File: config.mk
export PLATFORM = ihp-sg13g2
export DESIGN_NAME = tick_sequencer
export DESIGN_NICKNAME = d
export VERILOG_FILES = /design/src/rtl/tick_seq_pkg.sv /design/src/rtl/tick_div_core.sv /design/src/rtl/tick_sequencer.sv
export SDC_FILE = /design/constraint.sdc
export NUM_CORES = 1
export LEC_CHECK = 0
export BUFFER_PORTS_ARGS = -buffer_cell sg13g2_buf_2
export CORE_MARGIN = 22
export CORE_UTILIZATION = 45
export CTS_CLUSTER_DIAMETER = 50
export DETAILED_ROUTE_END_ITERATION = 6
export PLACE_DENSITY = 0.7
export SYNTH_ARGS = -nofsm -noshare
export SYNTH_HDL_FRONTEND = slang
export SYNTH_HIERARCHICAL = 1
export SYNTH_SLANG_ARGS = --single-unit
File: constraint.sdc
create_clock -name clk -period 5.2 [get_ports clk]
set_input_delay 0.52 -clock clk [delete_from_list [all_inputs] [get_ports clk]]
set_output_delay 0.52 -clock clk [all_outputs]
set_load 0.005 [all_outputs]
File: src/rtl/tick_seq_pkg.sv
// tick_seq_pkg: shared widths, FSM states and table slot layout for tick_sequencer
package tick_seq_pkg;
  localparam int DIV_W = 8;
  localparam int REP_W = 7;
  localparam int NSLOT = 4;
  localparam int SLOT_W = $clog2(NSLOT);
  typedef enum logic [1:0] {IDLE, ARM, RUN} state_t;
  typedef struct packed {
    logic [DIV_W-1:0] div;
    logic [REP_W-1:0] reps;
  } slot_t;
endpackage

File: src/rtl/tick_div_core.sv
// tick_div_core: loadable divisor counter emitting a one-cycle tick on its terminal count
module tick_div_core
  import tick_seq_pkg::*;
(
  input  logic             clk,
  input  logic             reset,
  input  logic             load,
  input  logic             run,
  input  logic [DIV_W-1:0] div,
  output logic             tick
);
  logic [DIV_W-1:0] div_r;
  logic [DIV_W-1:0] cnt;
  assign tick = run & (cnt == div_r - DIV_W'(1));
  // latch the period on load; count while running, restarting at the terminal count
  always_ff @(posedge clk)
    if (reset) begin
      div_r <= '0;
      cnt <= '0;
    end else if (load) begin
      div_r <= div;
      cnt <= '0;
    end else if (run) begin
      cnt <= tick ? '0 : cnt + DIV_W'(1);
    end
endmodule

File: src/rtl/tick_sequencer.sv
// tick_sequencer: walks a (divisor, repeat) slot table emitting divider ticks; TICK_SEQ_LOOP_EN repeats passes
module tick_sequencer
  import tick_seq_pkg::*;
(
  input  logic              clk,
  input  logic              reset,
  input  logic              cfg_valid,
  output logic              cfg_ready,
  input  logic [SLOT_W-1:0] cfg_slot,
  input  logic [DIV_W-1:0]  cfg_div,
  input  logic [REP_W-1:0]  cfg_reps,
  input  logic              start,
  input  logic              stop,
  output logic              tick,
  output logic [SLOT_W-1:0] slot_idx,
  output logic [REP_W-1:0]  rep_cnt,
  output logic              busy,
  output logic              done
);
  state_t state, state_n;
  slot_t tbl [NSLOT];
  slot_t cur;
  logic [SLOT_W-1:0] slot_n;
  logic [REP_W-1:0] rep_n, reps_r;
  logic done_n, load, last, en_slot, pass_end, wrap_arm;
  assign cfg_ready = !reset && state == IDLE;
  assign busy = state != IDLE;
  assign cur = tbl[slot_idx];
  assign en_slot = cur.div != '0 && cur.reps != '0;
  assign last = slot_idx == SLOT_W'(NSLOT - 1);
`ifdef TICK_SEQ_LOOP_EN
  logic any_en;
  // a pass only repeats when some slot would tick, so an empty table cannot spin in ARM
  always_comb begin
    any_en = 1'b0;
    for (int i = 0; i < NSLOT; i++) any_en = any_en | (tbl[i].div != '0 && tbl[i].reps != '0);
  end
  assign wrap_arm = any_en;
`else
  assign wrap_arm = 1'b0;
`endif
  tick_div_core u_core (
    .clk(clk),
    .reset(reset),
    .load(load),
    .run(state == RUN),
    .div(cur.div),
    .tick(tick)
  );
  // next state: slot stepping, pass completion and stop override
  always_comb begin
    state_n = state;
    slot_n = slot_idx;
    rep_n = rep_cnt;
    done_n = 1'b0;
    load = 1'b0;
    pass_end = 1'b0;
    case (state)
      IDLE: if (start && !stop) begin
        state_n = ARM;
        slot_n = '0;
        rep_n = '0;
      end
      ARM: begin
        load = 1'b1;
        rep_n = '0;
        if (en_slot) state_n = RUN;
        else if (!last) slot_n = slot_idx + SLOT_W'(1);
        else pass_end = 1'b1;
      end
      RUN: if (tick) begin
        rep_n = rep_cnt + REP_W'(1);
        if (rep_cnt == reps_r - REP_W'(1)) begin
          if (!last) begin
            state_n = ARM;
            slot_n = slot_idx + SLOT_W'(1);
          end else pass_end = 1'b1;
        end
      end
      default: state_n = IDLE;
    endcase
    if (pass_end) begin
      done_n = 1'b1;
      state_n = wrap_arm ? ARM : IDLE;
      slot_n = wrap_arm ? '0 : slot_idx;
    end
    if (stop) begin
      state_n = IDLE;
      slot_n = slot_idx;
      done_n = 1'b0;
    end
  end
  // state, counters, working repeat count and the config table
  always_ff @(posedge clk)
    if (reset) begin
      state <= IDLE;
      slot_idx <= '0;
      rep_cnt <= '0;
      reps_r <= '0;
      done <= 1'b0;
      for (int i = 0; i < NSLOT; i++) tbl[i] <= '0;
    end else begin
      state <= state_n;
      slot_idx <= slot_n;
      rep_cnt <= rep_n;
      done <= done_n;
      if (load) reps_r <= cur.reps;
      if (cfg_valid && cfg_ready) tbl[cfg_slot] <= {cfg_div, cfg_reps};
    end
endmodule

File: ihp-sg13g2_excerpts/config.mk
# From ihp-sg13g2/config.mk (excerpt)
# A value set with ?= is a default, which the design's own settings replace.
export DONT_USE_CELLS += \
sg13g2_lgcp_1 \
sg13g2_sighold \
sg13g2_slgcp_1 \
sg13g2_dfrbp_2
export IO_PLACER_V ?= Metal2
export IO_PLACER_H ?= Metal3
export CORE_MARGIN ?= 17.5
export PLACE_DENSITY ?= 0.65
export MIN_ROUTING_LAYER    ?= Metal2
export MAX_ROUTING_LAYER    ?= Metal5
File: ihp-sg13g2_excerpts/tech.lef
# From ihp-sg13g2/lef/sg13g2_tech.lef (excerpt)
LAYER Metal2
  TYPE ROUTING ;
  DIRECTION VERTICAL ;
  PITCH 0.48 ;
  WIDTH 0.20 ;
END Metal2
LAYER Metal3
  TYPE ROUTING ;
  DIRECTION HORIZONTAL ;
  PITCH 0.42 ;
  WIDTH 0.20 ;
END Metal3
LAYER Metal4
  TYPE ROUTING ;
  DIRECTION VERTICAL ;
  PITCH 0.48 ;
  WIDTH 0.20 ;
END Metal4
LAYER Metal5
  TYPE ROUTING ;
  DIRECTION HORIZONTAL ;
  PITCH 0.42 ;
  WIDTH 0.20 ;
END Metal5
# From ihp-sg13g2/lef/sg13g2_stdcell.lef (excerpt)
SITE CoreSite
  CLASS CORE ;
  SIZE 0.48 BY 3.78 ;
END CoreSite
File: ihp-sg13g2_excerpts/setRC.tcl
# From ihp-sg13g2/setRC.tcl (excerpt)
# Resistance in kohm and capacitance in pF, per um of wire. Final timing uses extracted values instead.
set_layer_rc -layer Metal2 -resistance 2.53519E-03 -capacitance 1.69121E-04
set_layer_rc -layer Metal3 -resistance 1.54329E-03 -capacitance 1.82832E-04
set_layer_rc -layer Metal4 -resistance 6.31424E-04 -capacitance 1.66454E-04
set_layer_rc -layer Metal5 -resistance 6.84051E-04 -capacitance 8.57431E-05
set_wire_rc -signal -resistance 2.07259E-03 -capacitance 1.73072E-04
set_wire_rc -clock -resistance 2.48603E-03 -capacitance 1.44812E-04
File: ihp-sg13g2_excerpts/cells.lib
/* Parts of the Liberty data used for synthesis and timing (excerpt, values as in the source).
   Cells: for some kinds of gate, the type with the most instances after synthesis (run 1). Some
   cells of the worst setup path after layout (run 1) are included. Some of that path's arcs have
   their delay table, with only the index points near the path's slews and loads. Further tables are
   examples, with their first few index points only. Other cells, attributes and tables are omitted.
   */
/* ihp-sg13g2/lib/sg13g2_stdcell_typ_1p20V_25C.lib */
library (sg13g2_stdcell_typ_1p20V_25C) {
  delay_model : table_lookup;
  capacitive_load_unit (1,pf);
  leakage_power_unit : "1pW";
  time_unit : "1ns";
  voltage_unit : "1V";
  input_threshold_pct_fall : 50;
  input_threshold_pct_rise : 50;
  nom_temperature : 25;
  nom_voltage : 1.2;
  output_threshold_pct_fall : 50;
  output_threshold_pct_rise : 50;
  slew_lower_threshold_pct_fall : 20;
  slew_lower_threshold_pct_rise : 20;
  slew_upper_threshold_pct_fall : 80;
  slew_upper_threshold_pct_rise : 80;
  operating_conditions (sg13g2_stdcell_typ_1p20V_25C) {
    process : 1;
    temperature : 25;
    voltage : 1.2;
  }
  power_lut_template (POWER_7x7ds1) {
    variable_1 : input_transition_time;
    variable_2 : total_output_net_capacitance;
  }
  lu_table_template (TIMING_DELAY_7x7ds1) {
    variable_1 : input_net_transition;
    variable_2 : total_output_net_capacitance;
  }
  power_lut_template (passive_POWER_7x1ds1) {
    variable_1 : input_transition_time;
  }
  cell (sg13g2_buf_1) {
    area : 7.2576;
    pin (X) {
      direction : "output";
      function : "A";
      timing () {
        related_pin : "A";
        timing_sense : positive_unate;
        timing_type : combinational;
        cell_rise (TIMING_DELAY_7x7ds1) {
          index_1 ("0.174, 0.3294");
          index_2 ("0.001, 0.0234, 0.039");
          values ( \
            "0.103788, 0.170779, 0.214343", \
            "0.132908, 0.202704, 0.246186" \
          );
        }
      }
    }
    pin (A) {
      direction : "input";
      capacitance : 0.00226339;
    }
  }
  cell (sg13g2_buf_2) {
    area : 9.072;
    pin (X) {
      direction : "output";
      function : "A";
      timing () {
        related_pin : "A";
        timing_sense : positive_unate;
        timing_type : combinational;
        cell_rise (TIMING_DELAY_7x7ds1) {
          index_1 ("0.0186, 0.0966, 0.174");
          index_2 ("0.001, 0.0468");
          values ( \
            "0.0560683, 0.126202", \
            "0.0935084, 0.164723", \
            "0.117733, 0.190429" \
          );
        }
      }
    }
    pin (A) {
      direction : "input";
      capacitance : 0.00261926;
    }
  }
  cell (sg13g2_dfrbpq_1) {
    area : 48.9888;
    cell_leakage_power : 510.516;
    pin (Q) {
      direction : "output";
      function : "IQ";
      timing () {
        related_pin : "CLK";
        timing_sense : non_unate;
        timing_type : rising_edge;
        cell_rise (TIMING_DELAY_7x7ds1) {
          index_1 ("0.0186, 0.0966");
          index_2 ("0.0234, 0.039, 0.0648");
          values ( \
            "0.221556, 0.264872, 0.336742", \
            "0.259702, 0.303134, 0.374646" \
          );
        }
      }
    }
    pin (CLK) {
      direction : "input";
      capacitance : 0.00276968;
      internal_power () {
        rise_power (passive_POWER_7x1ds1) {
          index_1 ("0.0186, 0.0966, 0.174");
          values ( \
            "0.0110468, 0.0106605, 0.0106869" \
          );
        }
      }
    }
    pin (D) {
      direction : "input";
      capacitance : 0.00141962;
    }
    pin (RESET_B) {
      direction : "input";
      capacitance : 0.00508666;
    }
    ff (IQ,IQN) {
      clear : "RESET_B'";
      clocked_on : "CLK";
      next_state : "D";
    }
  }
  cell (sg13g2_inv_2) {
    area : 7.2576;
    pin (Y) {
      direction : "output";
      function : "!(A)";
      timing () {
        related_pin : "A";
        timing_sense : negative_unate;
        timing_type : combinational;
        cell_rise (TIMING_DELAY_7x7ds1) {
          index_1 ("0.0966, 0.174, 0.3294");
          index_2 ("0.001, 0.0468");
          values ( \
            "0.0336635, 0.126716", \
            "0.0413265, 0.160105", \
            "0.0504743, 0.212087" \
          );
        }
      }
    }
    pin (A) {
      direction : "input";
      capacitance : 0.00567488;
    }
  }
  cell (sg13g2_nand2_1) {
    area : 7.2576;
    cell_leakage_power : 81.2456;
    pin (Y) {
      direction : "output";
      function : "!(A*B)";
      timing () {
        related_pin : "A";
        timing_sense : negative_unate;
        timing_type : combinational;
        cell_fall (TIMING_DELAY_7x7ds1) {
          index_1 ("0.0966, 0.174");
          index_2 ("0.001, 0.0234");
          values ( \
            "0.0529312, 0.165599", \
            "0.0657727, 0.201198" \
          );
        }
      }
      internal_power () {
        related_pin : "B";
        rise_power (POWER_7x7ds1) {
          index_1 ("0.0186, 0.0966, 0.174");
          index_2 ("0.001, 0.0234, 0.039");
          values ( \
            "0.00191815, 0.00206323, 0.00203896", \
            "0.00176814, 0.00192937, 0.00193448", \
            "0.00188254, 0.00186873, 0.00190522" \
          );
        }
      }
    }
    pin (A) {
      direction : "input";
      capacitance : 0.00288593;
    }
    pin (B) {
      direction : "input";
      capacitance : 0.00297812;
    }
  }
  cell (sg13g2_nor2b_1) {
    area : 9.072;
    cell_leakage_power : 130.258;
    pin (Y) {
      direction : "output";
      function : "!(A+!B_N)";
    }
    pin (A) {
      direction : "input";
      capacitance : 0.00292348;
    }
    pin (B_N) {
      direction : "input";
      capacitance : 0.00226593;
    }
  }
  cell (sg13g2_nor4_2) {
    area : 21.7728;
    pin (Y) {
      direction : "output";
      function : "!(A+B+C+D)";
      timing () {
        related_pin : "B";
        timing_sense : negative_unate;
        timing_type : combinational;
        cell_rise (TIMING_DELAY_7x7ds1) {
          index_1 ("0.0186, 0.0966");
          index_2 ("0.001, 0.0468, 0.078");
          values ( \
            "0.106402, 0.381209, 0.565723", \
            "0.131772, 0.407908, 0.592791" \
          );
        }
      }
    }
    pin (A) {
      direction : "input";
      capacitance : 0.00575888;
    }
    pin (B) {
      direction : "input";
      capacitance : 0.00571716;
    }
    pin (C) {
      direction : "input";
      capacitance : 0.00567206;
    }
    pin (D) {
      direction : "input";
      capacitance : 0.00553397;
    }
  }
  cell (sg13g2_o21ai_1) {
    area : 9.072;
    cell_leakage_power : 126.64;
    pin (Y) {
      direction : "output";
      function : "!((A1+A2)*B1)";
    }
    pin (A1) {
      direction : "input";
      capacitance : 0.00337155;
    }
    pin (A2) {
      direction : "input";
      capacitance : 0.0033406;
    }
    pin (B1) {
      direction : "input";
      capacitance : 0.00320963;
    }
  }
}
---- After elaboration in Yosys (flattened, before gate mapping) ----
Memory sizes are Yosys's and may differ from the RTL's. A register that Yosys moved wholly into a read port is not among the register bits.
Index checks and enable logic that the tools add are counted.
storage, ports and cells
  register bits after elaboration ......... 35
  latch bits .............................. 0
  RAM bits ................................ 60
  bits in read-only memories .............. 0
  input bits .............................. 22
  output and inout bits ................... 13
  memories ................................ 1
memories
  name  depth  bits a word  rd ports  clocked after memory_dff  wr ports  line                  RTL
  tbl   4      15           1         1                         4         tick_sequencer.sv:21  slot_t tbl [NSLOT];
cells by class
  $add $sub $neg .......................... 5
  multiply operators ...................... 0
  divide/modulo/power cells ............... 0
  $lt $le $gt $ge ......................... 0
  eq/ne operators ......................... 11
  shifts and indexed selects .............. 0
  multiplexer cells ....................... 34
  bitwise gates (word level) .............. 3
  reductions and logical operators ........ 18
operator list
  operator               number
  $mux W2                14
  $pmux W7 S3            1
  $mux W15               1
  $reduce_or A15 Y1      1
  $mux W7                2
  $mux W1                12
  $pmux W2 S3            2
  $ne A2 B2 Y1 const B   5
  $add A8 B1 Y8 const B  1
  $eq A8 B8 Y1           1
  $mux W8                1
  $reduce_bool A8 Y1     1
  $sub A8 B1 Y8 const B  1
  $add A7 B1 Y7 const B  1
  $eq A7 B7 Y1           1
  $reduce_and A7 Y1      1
  $reduce_bool A7 Y1     1
  $sub A7 B1 Y7 const B  1
  $reduce_and A5 Y1      1
  $eq A2 B2 Y1 const B   2
  $logic_and A1 B1 Y1    4
  $reduce_or A2 Y1       2
  $reduce_and A3 Y1      1
  $reduce_bool A3 Y1     1
  other kinds (10)       12

---- Longest topological paths before layout ----
Gate-level depths: netlist (run 1).
  word-level depth ........................ 9
  depth in mapped cells ................... 12
  gate-level depth less buffers ........... 9

---- By module ----
Netlist (run 1), hierarchy kept.
modules (own cells, without submodules)
  module          instances  cells an instance  area each (um^2)  seq. area each (um^2)
  tick_sequencer  1          408                7790.8            3968.1
  tick_div_core   1          104                1700.1            783.8

---- Least setup slack after synthesis (run 1) ----
Ideal clock, no wire load.
  path kind ............................... register to register
  start point ............................. register u_core.div_r[0]
  end point ............................... register with a tool-made name
  data arrival time ....................... 1.621 ns
  path slack .............................. 3.436 ns
  stages on the path, launching flop included .. 9
  path buffers ............................ 0
  clock period less this slack ............ 1.764 ns
  path through ............................ dfrbpq_1 nor4_2 xnor2_1 a221oi_1 nor4_2 nand2_1 nor4_2 o21ai_1 a221oi_1
RTL lines
  what                    line                 RTL
  from (decl)             tick_div_core.sv:12  logic [DIV_W-1:0] div_r;
  from (signal assigned)  tick_div_core.sv:21  div_r <= div;

---- Worst setup path after layout (run 1) ----
  start point ............................. register state[1]
  end point ............................... output tick
on the way
  word-level cells in the longest chain between the ends .. 2
RTL lines
  what                    line                   RTL
  from (decl)             tick_sequencer.sv:20   state_t state, state_n;
  from (signal assigned)  tick_sequencer.sv:103  state <= state_n;
  $eq A2 B2 Y1            tick_sequencer.sv:46   .run(state == RUN),
  $and A1 B1 Y1           tick_div_core.sv:14    assign tick = run & (cnt == div_r - DIV_W'(1));
  to (decl)               tick_sequencer.sv:14   output logic tick,
Every way passes these cells.

---- The excerpt's cells in the synthesized netlist (run 1) ----
instances and area
  cell type                      number  area of all instances (um^2)
  dfrbpq_1                       97      4751.9
  nand2_1                        79      573.4
  o21ai_1                        38      344.7
  nor2b_1                        37      335.7
  buf_2                          10      90.7
  buf_1                          10      72.6
  nor4_2                         6       130.6
  inv_2                          1       7.3
  types not in the excerpt (30)  234     3184.1
  all cells                      512     9490.9

---- Slew, load and delay along the final worst setup path (run 1) ----
With extracted wires. A load is pins plus wire; the timer also models wire resistance, so a delay can differ from the table's value at that load.
launch
  path kind ............................... register to output
  clock arrival at the launching flip-flop .. 0.2944 ns
arc by arc
  cell type  arc     transitions  input wire delay (ns)  slew at the input (ns)  load (pF)  cell delay (ns)
  dfrbpq_1   CLK->Q  rise->rise   0.0000                 0.0290                  0.0292     0.2426
  nand2b_1   B->Y    rise->fall   0.0003                 0.1241                  0.0339     0.2229
  inv_2      A->Y    fall->rise   0.0004                 0.2054                  0.0403     0.1519
  nand2_1    A->Y    rise->fall   0.0005                 0.1333                  0.0088     0.1020
  nor4_2     B->Y    fall->rise   0.0001                 0.0780                  0.0255     0.2730
  buf_1      A->X    rise->rise   0.0003                 0.2653                  0.0354     0.2227
  buf_2      A->X    rise->rise   0.0008                 0.1509                  0.0092     0.1234
end of the path
  data arrival time ....................... 1.6356 ns
  required time ........................... 4.6800 ns
  path slack .............................. 3.0444 ns

==> flow_summary.ini, run 1 <==
[run_status]
status = finished, violations left
violations = fanout limit

[pwr]
peakVddDrop_mv = 3.46
p_int_mw = 1.54
power.sequential.fraction_pct = 57.3
powerDensity_mw_per_mm2 = 164
p_switching_mw = 0.284
leakage_nw = 664
p_comb_share_pct = 4.5
clkPwrFrac_pct = 38.3
p_sw_share_pct = 15.5
power_mw = 1.83

[timing]
holdWs_ns = 0.284
drv_fanout = 1
setup_tns_ns = 0
period_share_pct = 41.5
hold_violations = 0
fin_skew_ns = 0.00204
max_freq_ghz = 0.464
worst_slack_ns = 3.04
worstMarginPinSlew_ns = 0.476
rsz0062_at_grt = no
slew_headroom_pct = 81.0
fin_crit_ns = 2.16
final-max-slew-violation-count = 0
finalSetupViolCount = 0

[detailed_routing]
drt-initial-drc-count = 197
postRouteAntennaNets = 0
drt-wirelength-per-cell_um = 23.8
viasPerCell = 5.76
drcViolationCount = 0
vias = 3885
wl_metal3_um = 7410
wl_metal2_um = 8290
wl_metal4_um = 373
dr.pass1.iters = 4
routed_wl_um = 16100

[synth]
synth_top_cell_by_area = dfrbpq_1
synthTopCellsByArea = dfrbpq_1 50%, mux2_1 6.7%, nand2_1 6.0%, mux4_1 6.0%, o21ai_1 3.6%
synth.avg_cell_area_um2 = 18.5
ys_ff_latch = 97
yosys.cell_count.top_type = dfrbpq_1
synth_top_area_share_pct = 50.1
yosysSeqAreaShare_pct = 50.1
yosysWarnings = 4
syn-instance-count = 512
synth_common_cells = 97 x dfrbpq_1, 79 x nand2_1, 38 x o21ai_1
synth_cell_type_count = 38
synth_flop_cell = dfrbpq_1
syn_area_mm2 = 0.00949

[setup_path]
worst-r2r-setup-slack_ns = 3.20
worstPathBufferInverterCount = 3
crit_required_ns = 4.68
worstRegToRegCells = 7
cp_max_fo = 8
path_cells = nand2b_1 > inv_2 > nand2_1 > nor4_2 > buf_1 > buf_2
cp.arrival_ns = 1.64
crit_family = simple AND/OR/NAND/NOR gates
crit_path_end_kind = primary output
cp_slowest_cell = nor4_2
worst-setup-path-type = reg -> out
startpoint_type = flop
cp_slowest_stage_delay_ns = 0.27

[clock_network]
clock_sinks = 97
clk_latency_ns = 0.29
htree_levels = 4
cts_root_buf = buf_8
postCtsSetupRepairBufs = 0
cts_buffer_depth = 2
clk_pin_slew_worst_paths_ns = 0.03
cts_buffers = 17
cts_resized = 0
tritoncts = done
holdBufCountCts = 0

[die]
floorplan.initialDensity_pct = 45.6
rows = 38
coreArea_mm2 = 0.0208
die_area_mm2 = 0.0358
tap_cells = 0
ios = 35
die_y_um = 189
die_w_um = 189

[min_path]
min_to = tbl[3][9]$_DFFE_PP_
hp-start = tbl[3][9]$_DFFE_PP_
min_path_cells = 2
hold_path_class = reg -> reg

[global_route]
grt_pass1_vias = 4081
grt_pass1_wl_um = 25700
grtUsageTotal_pct = 6.23
antenna_found_initial = 0
metal2_usage_pct = 15.1
grt_overflow_total = 0
grt-busiest-layer = Metal2
use_metal4_pct = 0
use_metal3_pct = 10.3
grt_max_degree = 17

[cells_and_area]
multi_input_comb_area_mm2 = 0.00420
fin_nets = 684
diodes = 0
area_growth_pct = 17.3
layoutNonFillerInstCount = 675
drive_gt1_share_pct = 9.63
final.fill_count = 1149
regArea_mm2 = 0.00475

[place]
hpwlAfterDp_um = 12400
gp_congestion = 0.516
dp.cells = 643
numPortBuffers = 34
place_worst_setup_slack_ns = 3.21

[run]
max_cap_violations = 0
## metal layers
| layer | vias up | part of all wire (%) |
|---|---|---|
| Metal4 | 0 | 2.3 |
| Metal5 | - | 0 |
| Metal3 | 70 | 46 |
| Metal1 | 2066 | - |
| Metal2 | 1749 | 52 |
## sequential cells by signal (all words and copies together), names as in the netlist, named ones only
register      flops
state             2
rep_cnt           7
tbl              60
reps_r            7
done              1
slot_idx          2
u_core/cnt        8
u_core/div_r      8
## power groups by stage
stage	combinational [mW]	sequential (mW)	clock, mW
after floorplan	0.0605	1.05	0
after global placement	0.0781	1.05	0
after detailed placement	0.0802	1.06	0
after CTS	0.0808	1.05	0.712
after global routing	0.0911	1.05	0.735
final	0.0813	1.05	0.698
## worst max-delay path by stage
stage | startpoint | end | slack [ns] | cells past startpoint
after floorplan | u_core/div_r[0]$_SDFFE_PP0P_ | flop | 3.44 | 8
after global placement | state[1]$_SDFFE_PP0P_ | flop | 3.30 | 8
after detailed placement | flop | slot_idx[1]$_SDFFE_PP0P_ | 3.21 | 7
after CTS | state[1]$_SDFFE_PP0P_ | tick | 3.01 | 6
after global routing | state[1]$_SDFFE_PP0P_ | tick | 2.88 | 6
final | state[1]$_SDFFE_PP0P_ | tick | 3.04 | 6
## cells by family (layout without fill, tap and decap cells)
family | count (synthesis) | after routing | share of synthesized area, %
simple gates | 224 | 224 | 21.4
flops | 97 | 97 | 50.1
compound gates | 73 | 73 | 7.43
mux | 50 | 50 | 12.7
buf+inv | 48 | 116 | 5.52
xor+xnor | 18 | 18 | 2.75
other cells | 2 | 97 | 0.153
## worst min-delay path, delay by kind of cell (launching register included)
family           cells  cell delay (ns)
AO/OA/AOI/OAI        1             0.04
AND/OR/NAND/NOR      1             0.04
flip-flops           1             0.18
## cell usage in the layout (no fill, tap or decap), types with 5 or more instances in the layout
master     n
a21oi_1   23
a221oi_1   5
a22oi_1    5
buf_1     33
buf_16    16
buf_2     34
dfrbpq_1  97
inv_1     31
mux2_1    35
mux4_1    15
nand2_1   79
nand2b_1  32
nor2_1    17
nor2b_1   37
nor3_1    11
nor4_1    12
nor4_2     6
o21ai_1   38
or2_1      6
tiehi     97
xnor2_1   14
## per-stage QoR
step / utilization, % / area [µm²]
after global routing: 53.5 / 11100
after CTS: 53.5 / 11100
final: 53.5 / 11100
after detailed placement: 49.5 / 10300
after floorplan: - / 10200
after global placement: 49.5 / 10300
## cell type report
class | instances | share of cell area, %
Clock buffer | 17 | 6.73
Clock inverter | 15 | 0.734
Inverter | 17 | 0.848
Multi-Input combinational cell | 365 | 37.7
Sequential cell | 97 | 42.7
Tie cell | 97 | 6.33
Timing Repair Buffer | 67 | 4.92
(Power assumes the default switching activity.)
==> run 2, diff against run 1 <==
clock period = 2.2 ns   (was 5.2 ns; I/O delays follow)
==> flow_summary.ini, run 2 (same netlist as run 1, synthesis figures left out) <==
[run_status]
status = finished, violations left
violations = fanout limit

[setup_path]
crit_required_ns = 2.34
worst-r2r-setup-slack_ns = 0.26
cp_slowest_cell = nor4_2
regToRegStartpoint = u_core/div_r[0]$_SDFFE_PP0P_
reg2reg_to = slot_idx[1]$_SDFFE_PP0P_
crit_path_start = u_core/div_r[0]$_SDFFE_PP0P_
path_cells = nor4_2 > xnor2_1 > a221oi_1 > nor4_2 > nand2_1 > nor4_2 > o21ai_1 > a221oi_1
cp_slowest_stage_delay_ns = 0.31
worstRegToRegCells = 8
crit_top_cell = nor4_2
startpoint_type = flop
crit_family = simple AND/OR/NAND/NOR gates
crit_path_end_kind = flop
cp_max_fo = 7
cp.arrival_ns = 2.08
worst-setup-path-type = reg -> reg
worstPathBufferInverterCount = 0

[pwr]
power_mw = 4.31
leakage_nw = 667
peakVddDrop_mv = 5.57
powerDensity_mw_per_mm2 = 386

[timing]
setup_tns_ns = 0
fin_crit_ns = 1.94
drv_fanout = 1
hold_violations = 0
final-max-slew-violation-count = 0
period_share_pct = 88.2
max_freq_ghz = 0.515
fin_skew_ns = 0.00339
finalSetupViolCount = 0
rsz0062_at_grt = no
slew_headroom_pct = 82.6
holdWs_ns = 0.112
worstMarginPinSlew_ns = 0.436

[cells_and_area]
layoutNonFillerInstCount = 676
area_growth_pct = 17.5
top_register = tbl
drive_gt1_share_pct = 9.76
reg_top3 = tbl (60), u_core/cnt (8), u_core/div_r (8)
final.fill_count = 1110
largest_register_ff_count = 60
fin_area_mm2 = 0.0112
diodes = 0
layout_common_cells = 97 x dfrbpq_1, 97 x tiehi, 79 x nand2_1, 38 x o21ai_1, 37 x nor2b_1
fin_nets = 685

[die]
die_y_um = 189
floorplan.initialDensity_pct = 45.6
coreArea_mm2 = 0.0208
die_area_mm2 = 0.0358
tap_cells = 0
die_w_um = 189
rows = 38
ios = 35

[place]
dp.cells = 644
hpwlAfterDp_um = 11900
placed_area_mm2 = 0.0103
numPortBuffers = 34
gp_congestion = 0.511

[global_route]
grt_max_degree = 17
grt_pass1_wl_um = 25100
grtUsageTotal_pct = 6.03
grt_overflow_total = 0
antenna_found_initial = 0
grt_pass1_vias = 4043

[detailed_routing]
viasPerCell = 5.59
drt-wirelength-per-cell_um = 23.1
routed_wl_um = 15600
drcViolationCount = 0
postRouteAntennaNets = 0
dr.pass1.iters = 4
drt-initial-drc-count = 136
vias = 3781

[clock_network]
cts_buffers = 17
htree_levels = 4
cts_resized = 0
clk_pin_slew_worst_paths_ns = 0.03
clock_sinks = 97
clk_latency_ns = 0.30
holdBufCountCts = 0
cts_root_buf = buf_8
postCtsSetupRepairBufs = 0
tritoncts = done
cts_buffer_depth = 2

[run]
max_cap_violations = 0

[min_path]
min_path_cells = 3
min_to = tbl[0][11]$_SDFFCE_PN0P_
hp-start = cfg_div[4]
hold_path_class = in -> reg
==> run 2: report_power, final <==
group          switching [mW]  internal [mW]  total, mW
Combinational           0.109         0.0832      0.192
Sequential             0.0181           2.45       2.47
Clock                   0.539           1.11       1.65
==> run 2: worst max path at each step <==
| stage | slack (ns) | cells after the start | endpoint |
|---|---|---|---|
| floorplan | 0.44 | 8 | flop |
| global placement | 0.41 | 8 | flop |
| detailed placement | 0.30 | 8 | flop |
| CTS | 0.26 | 8 | slot_idx[1]$_SDFFE_PP0P_ |
| global route | 0.10 | 8 | slot_idx[1]$_SDFFE_PP0P_ |
| finish | 0.26 | 8 | slot_idx[1]$_SDFFE_PP0P_ |
==> run 2: layout make-up <==
type                            instances  area [µm²]  area share [%]
Clock buffer                           17         749            6.72
Clock inverter                         15        81.6           0.732
Inverter                               17        94.3           0.846
Multi-Input combinational cell        365        4200            37.7
Sequential cell                        97        4750            42.6
Tie cell                               97         704            6.31
Timing Repair Buffer                   68         572            5.12
==> run 2: metal layers <==
metal | track usage [%] | routed length [µm] | vias to the layer above
Metal1 | - | - | 2064
Metal4 | 0.0375 | 158 | 0
Metal2 | 14.8 | 8400 | 1678
Metal5 | 0 | 0 | -
Metal3 | 9.87 | 7040 | 39
==> run 2: worst min-delay path, delay by kind of cell <==
kind	cells	cell delay, ns
buffers and inverters	1	0.08
AO/OA/AOI/OAI	1	0.04
AND/OR/NAND/NOR	1	0.04
==> run 2: through the flow <==
step / util (%) / setup WS (ns)
3_3_place_gp: 49.6 / 0.410
2_1_floorplan: - / 0.436
6_report: 53.6 / 0.259
3_5_place_dp: 49.6 / 0.298
4_1_cts: 53.6 / 0.265
5_1_grt: 53.6 / 0.101
==> run 3, diff against run 2 <==
CTS_BUF_LIST = sg13g2_buf_4 sg13g2_buf_8   (was default)
==> flow_summary.ini, run 3 (same netlist as run 1, synthesis figures left out) <==
[place]
dp.cells = 644
gp_congestion = 0.511
hpwlAfterDp_um = 11900
numPortBuffers = 34
place_worst_setup_slack_ns = 0.298

[global_route]
grt_pass1_vias = 4037
grt_overflow_total = 0
grt_max_degree = 17
use_metal3_pct = 9.87
grt_pass1_wl_um = 25000
grtUsageTotal_pct = 6.04
use_metal4_pct = 0.0250
antenna_found_initial = 0
grt-busiest-layer = Metal2
metal2_usage_pct = 14.8

[timing]
finalSetupViolCount = 0
max_freq_ghz = 0.514
slew_headroom_pct = 82.5
fin_crit_ns = 1.94
worstMarginPinSlew_ns = 0.440
hold_violations = 0
drv_fanout = 1
period_share_pct = 88.4
final-max-slew-violation-count = 0
setup_tns_ns = 0
worst_slack_ns = 0.256
rsz0062_at_grt = no
fin_skew_ns = 0.00597

[cells_and_area]
diodes = 0
area_growth_pct = 13.8
layoutNonFillerInstCount = 676
final.fill_count = 1149
drive_gt1_share_pct = 9.76
layout_common_cells = 97 x dfrbpq_1, 97 x tiehi, 79 x nand2_1, 38 x o21ai_1, 37 x nor2b_1
reg_top3 = tbl (60), u_core/cnt (8), u_core/div_r (8)
largest_register_ff_count = 60
fin_nets = 685
utilization_pct = 51.9
top_register = tbl

[detailed_routing]
dr.pass1.iters = 4
drcViolationCount = 0
drt-initial-drc-count = 124
viasPerCell = 5.61
postRouteAntennaNets = 0
vias = 3792
drt-wirelength-per-cell_um = 22.9
routed_wl_um = 15500

[clock_network]
tritoncts = done
clk_pin_slew_worst_paths_ns = 0.03
htree_levels = 4
cts_resized = 0
holdBufCountCts = 0
postCtsSetupRepairBufs = 0
cts_buffers = 17
clock_sinks = 97
clk_latency_ns = 0.23
cts_buffer_depth = 2
cts_root_buf = buf_8

[pwr]
leakage_nw = 675
power_mw = 3.70
powerDensity_mw_per_mm2 = 342
peakVddDrop_mv = 5.58

[setup_path]
cp_max_fo = 7
worstPathBufferInverterCount = 0
worst-setup-path-type = reg -> reg
cp.arrival_ns = 2.02
crit_family = simple AND/OR/NAND/NOR gates
cp_slowest_stage_delay_ns = 0.31
path_cells = or4_1 > nor4_1 > a221oi_1 > nor4_2 > nand2_1 > nor4_2 > o21ai_1 > a221oi_1
cp_slowest_cell = nor4_2
worst-r2r-setup-slack_ns = 0.26
crit_path_end_kind = flop
startpoint_type = flop
crit_required_ns = 2.27

[die]
tap_cells = 0
rows = 38
die_y_um = 189
ios = 35
die_w_um = 189
coreArea_mm2 = 0.0208
die_area_mm2 = 0.0358
floorplan.initialDensity_pct = 45.6

[run_status]
status = finished, violations left
violations = fanout limit

[min_path]
hold_path_class = in -> reg

[run]
max_cap_violations = 0
[run 3: changes by cell type in the layout (fill, tap and decap cells not counted)]
cell    previous run  this run
buf_16            16         0
buf_8              2        18
[run 3: power by group]
group,internal [mW],switching (mW)
clock,0.584,0.453
combinational,0.0832,0.108
sequential,2.45,0.0183
total,3.12,0.580
[run 3: worst reg2reg max path: stages (launching register included)]
cell	delay, ns
dfrbpq_1	0.25
or4_1	0.22
nor4_1	0.14
a221oi_1	0.09
nor4_2	0.31
nand2_1	0.26
nor4_2	0.27
o21ai_1	0.10
a221oi_1	0.16
[run 3: area by class of cell]
type	count	area, µm²	share of cell area [%]
Multi-Input combinational cell	365	4200	38.9
Clock buffer	17	401	3.71
Clock inverter	15	81.6	0.756
Timing Repair Buffer	68	572	5.29
Inverter	17	94.3	0.873
Sequential cell	97	4750	44.0
Tie cell	97	704	6.52
[run 3: final timing paths]
kind | startpoint | to | cells after the start
max | u_core/div_r[1]$_SDFFE_PP0P_ | flop | 8
min | cfg_div[4] | tbl[0][11]$_SDFFCE_PN0P_ | 3
max reg2reg | u_core/div_r[1]$_SDFFE_PP0P_ | flop | 8
min reg2reg | tbl[3][1]$_DFFE_PP_ | tbl[3][1]$_DFFE_PP_ | 2
[run 3: per-layer routing]
| layer | vias up | wire [µm] |
|---|---|---|
| Metal1 | 2067 | - |
| Metal2 | 1695 | 8370 |
| Metal3 | 30 | 6960 |
| Metal4 | 0 | 156 |
| Metal5 | - | 0 |
[run 3: per-stage QoR]
step	hold slack (ns)	area (µm²)
floorplan	0.262	10200
CTS	0.150	10800
detailed placement	0.279	10300
finish	0.174	10800
global placement	0.272	10300
global route	0.160	10800
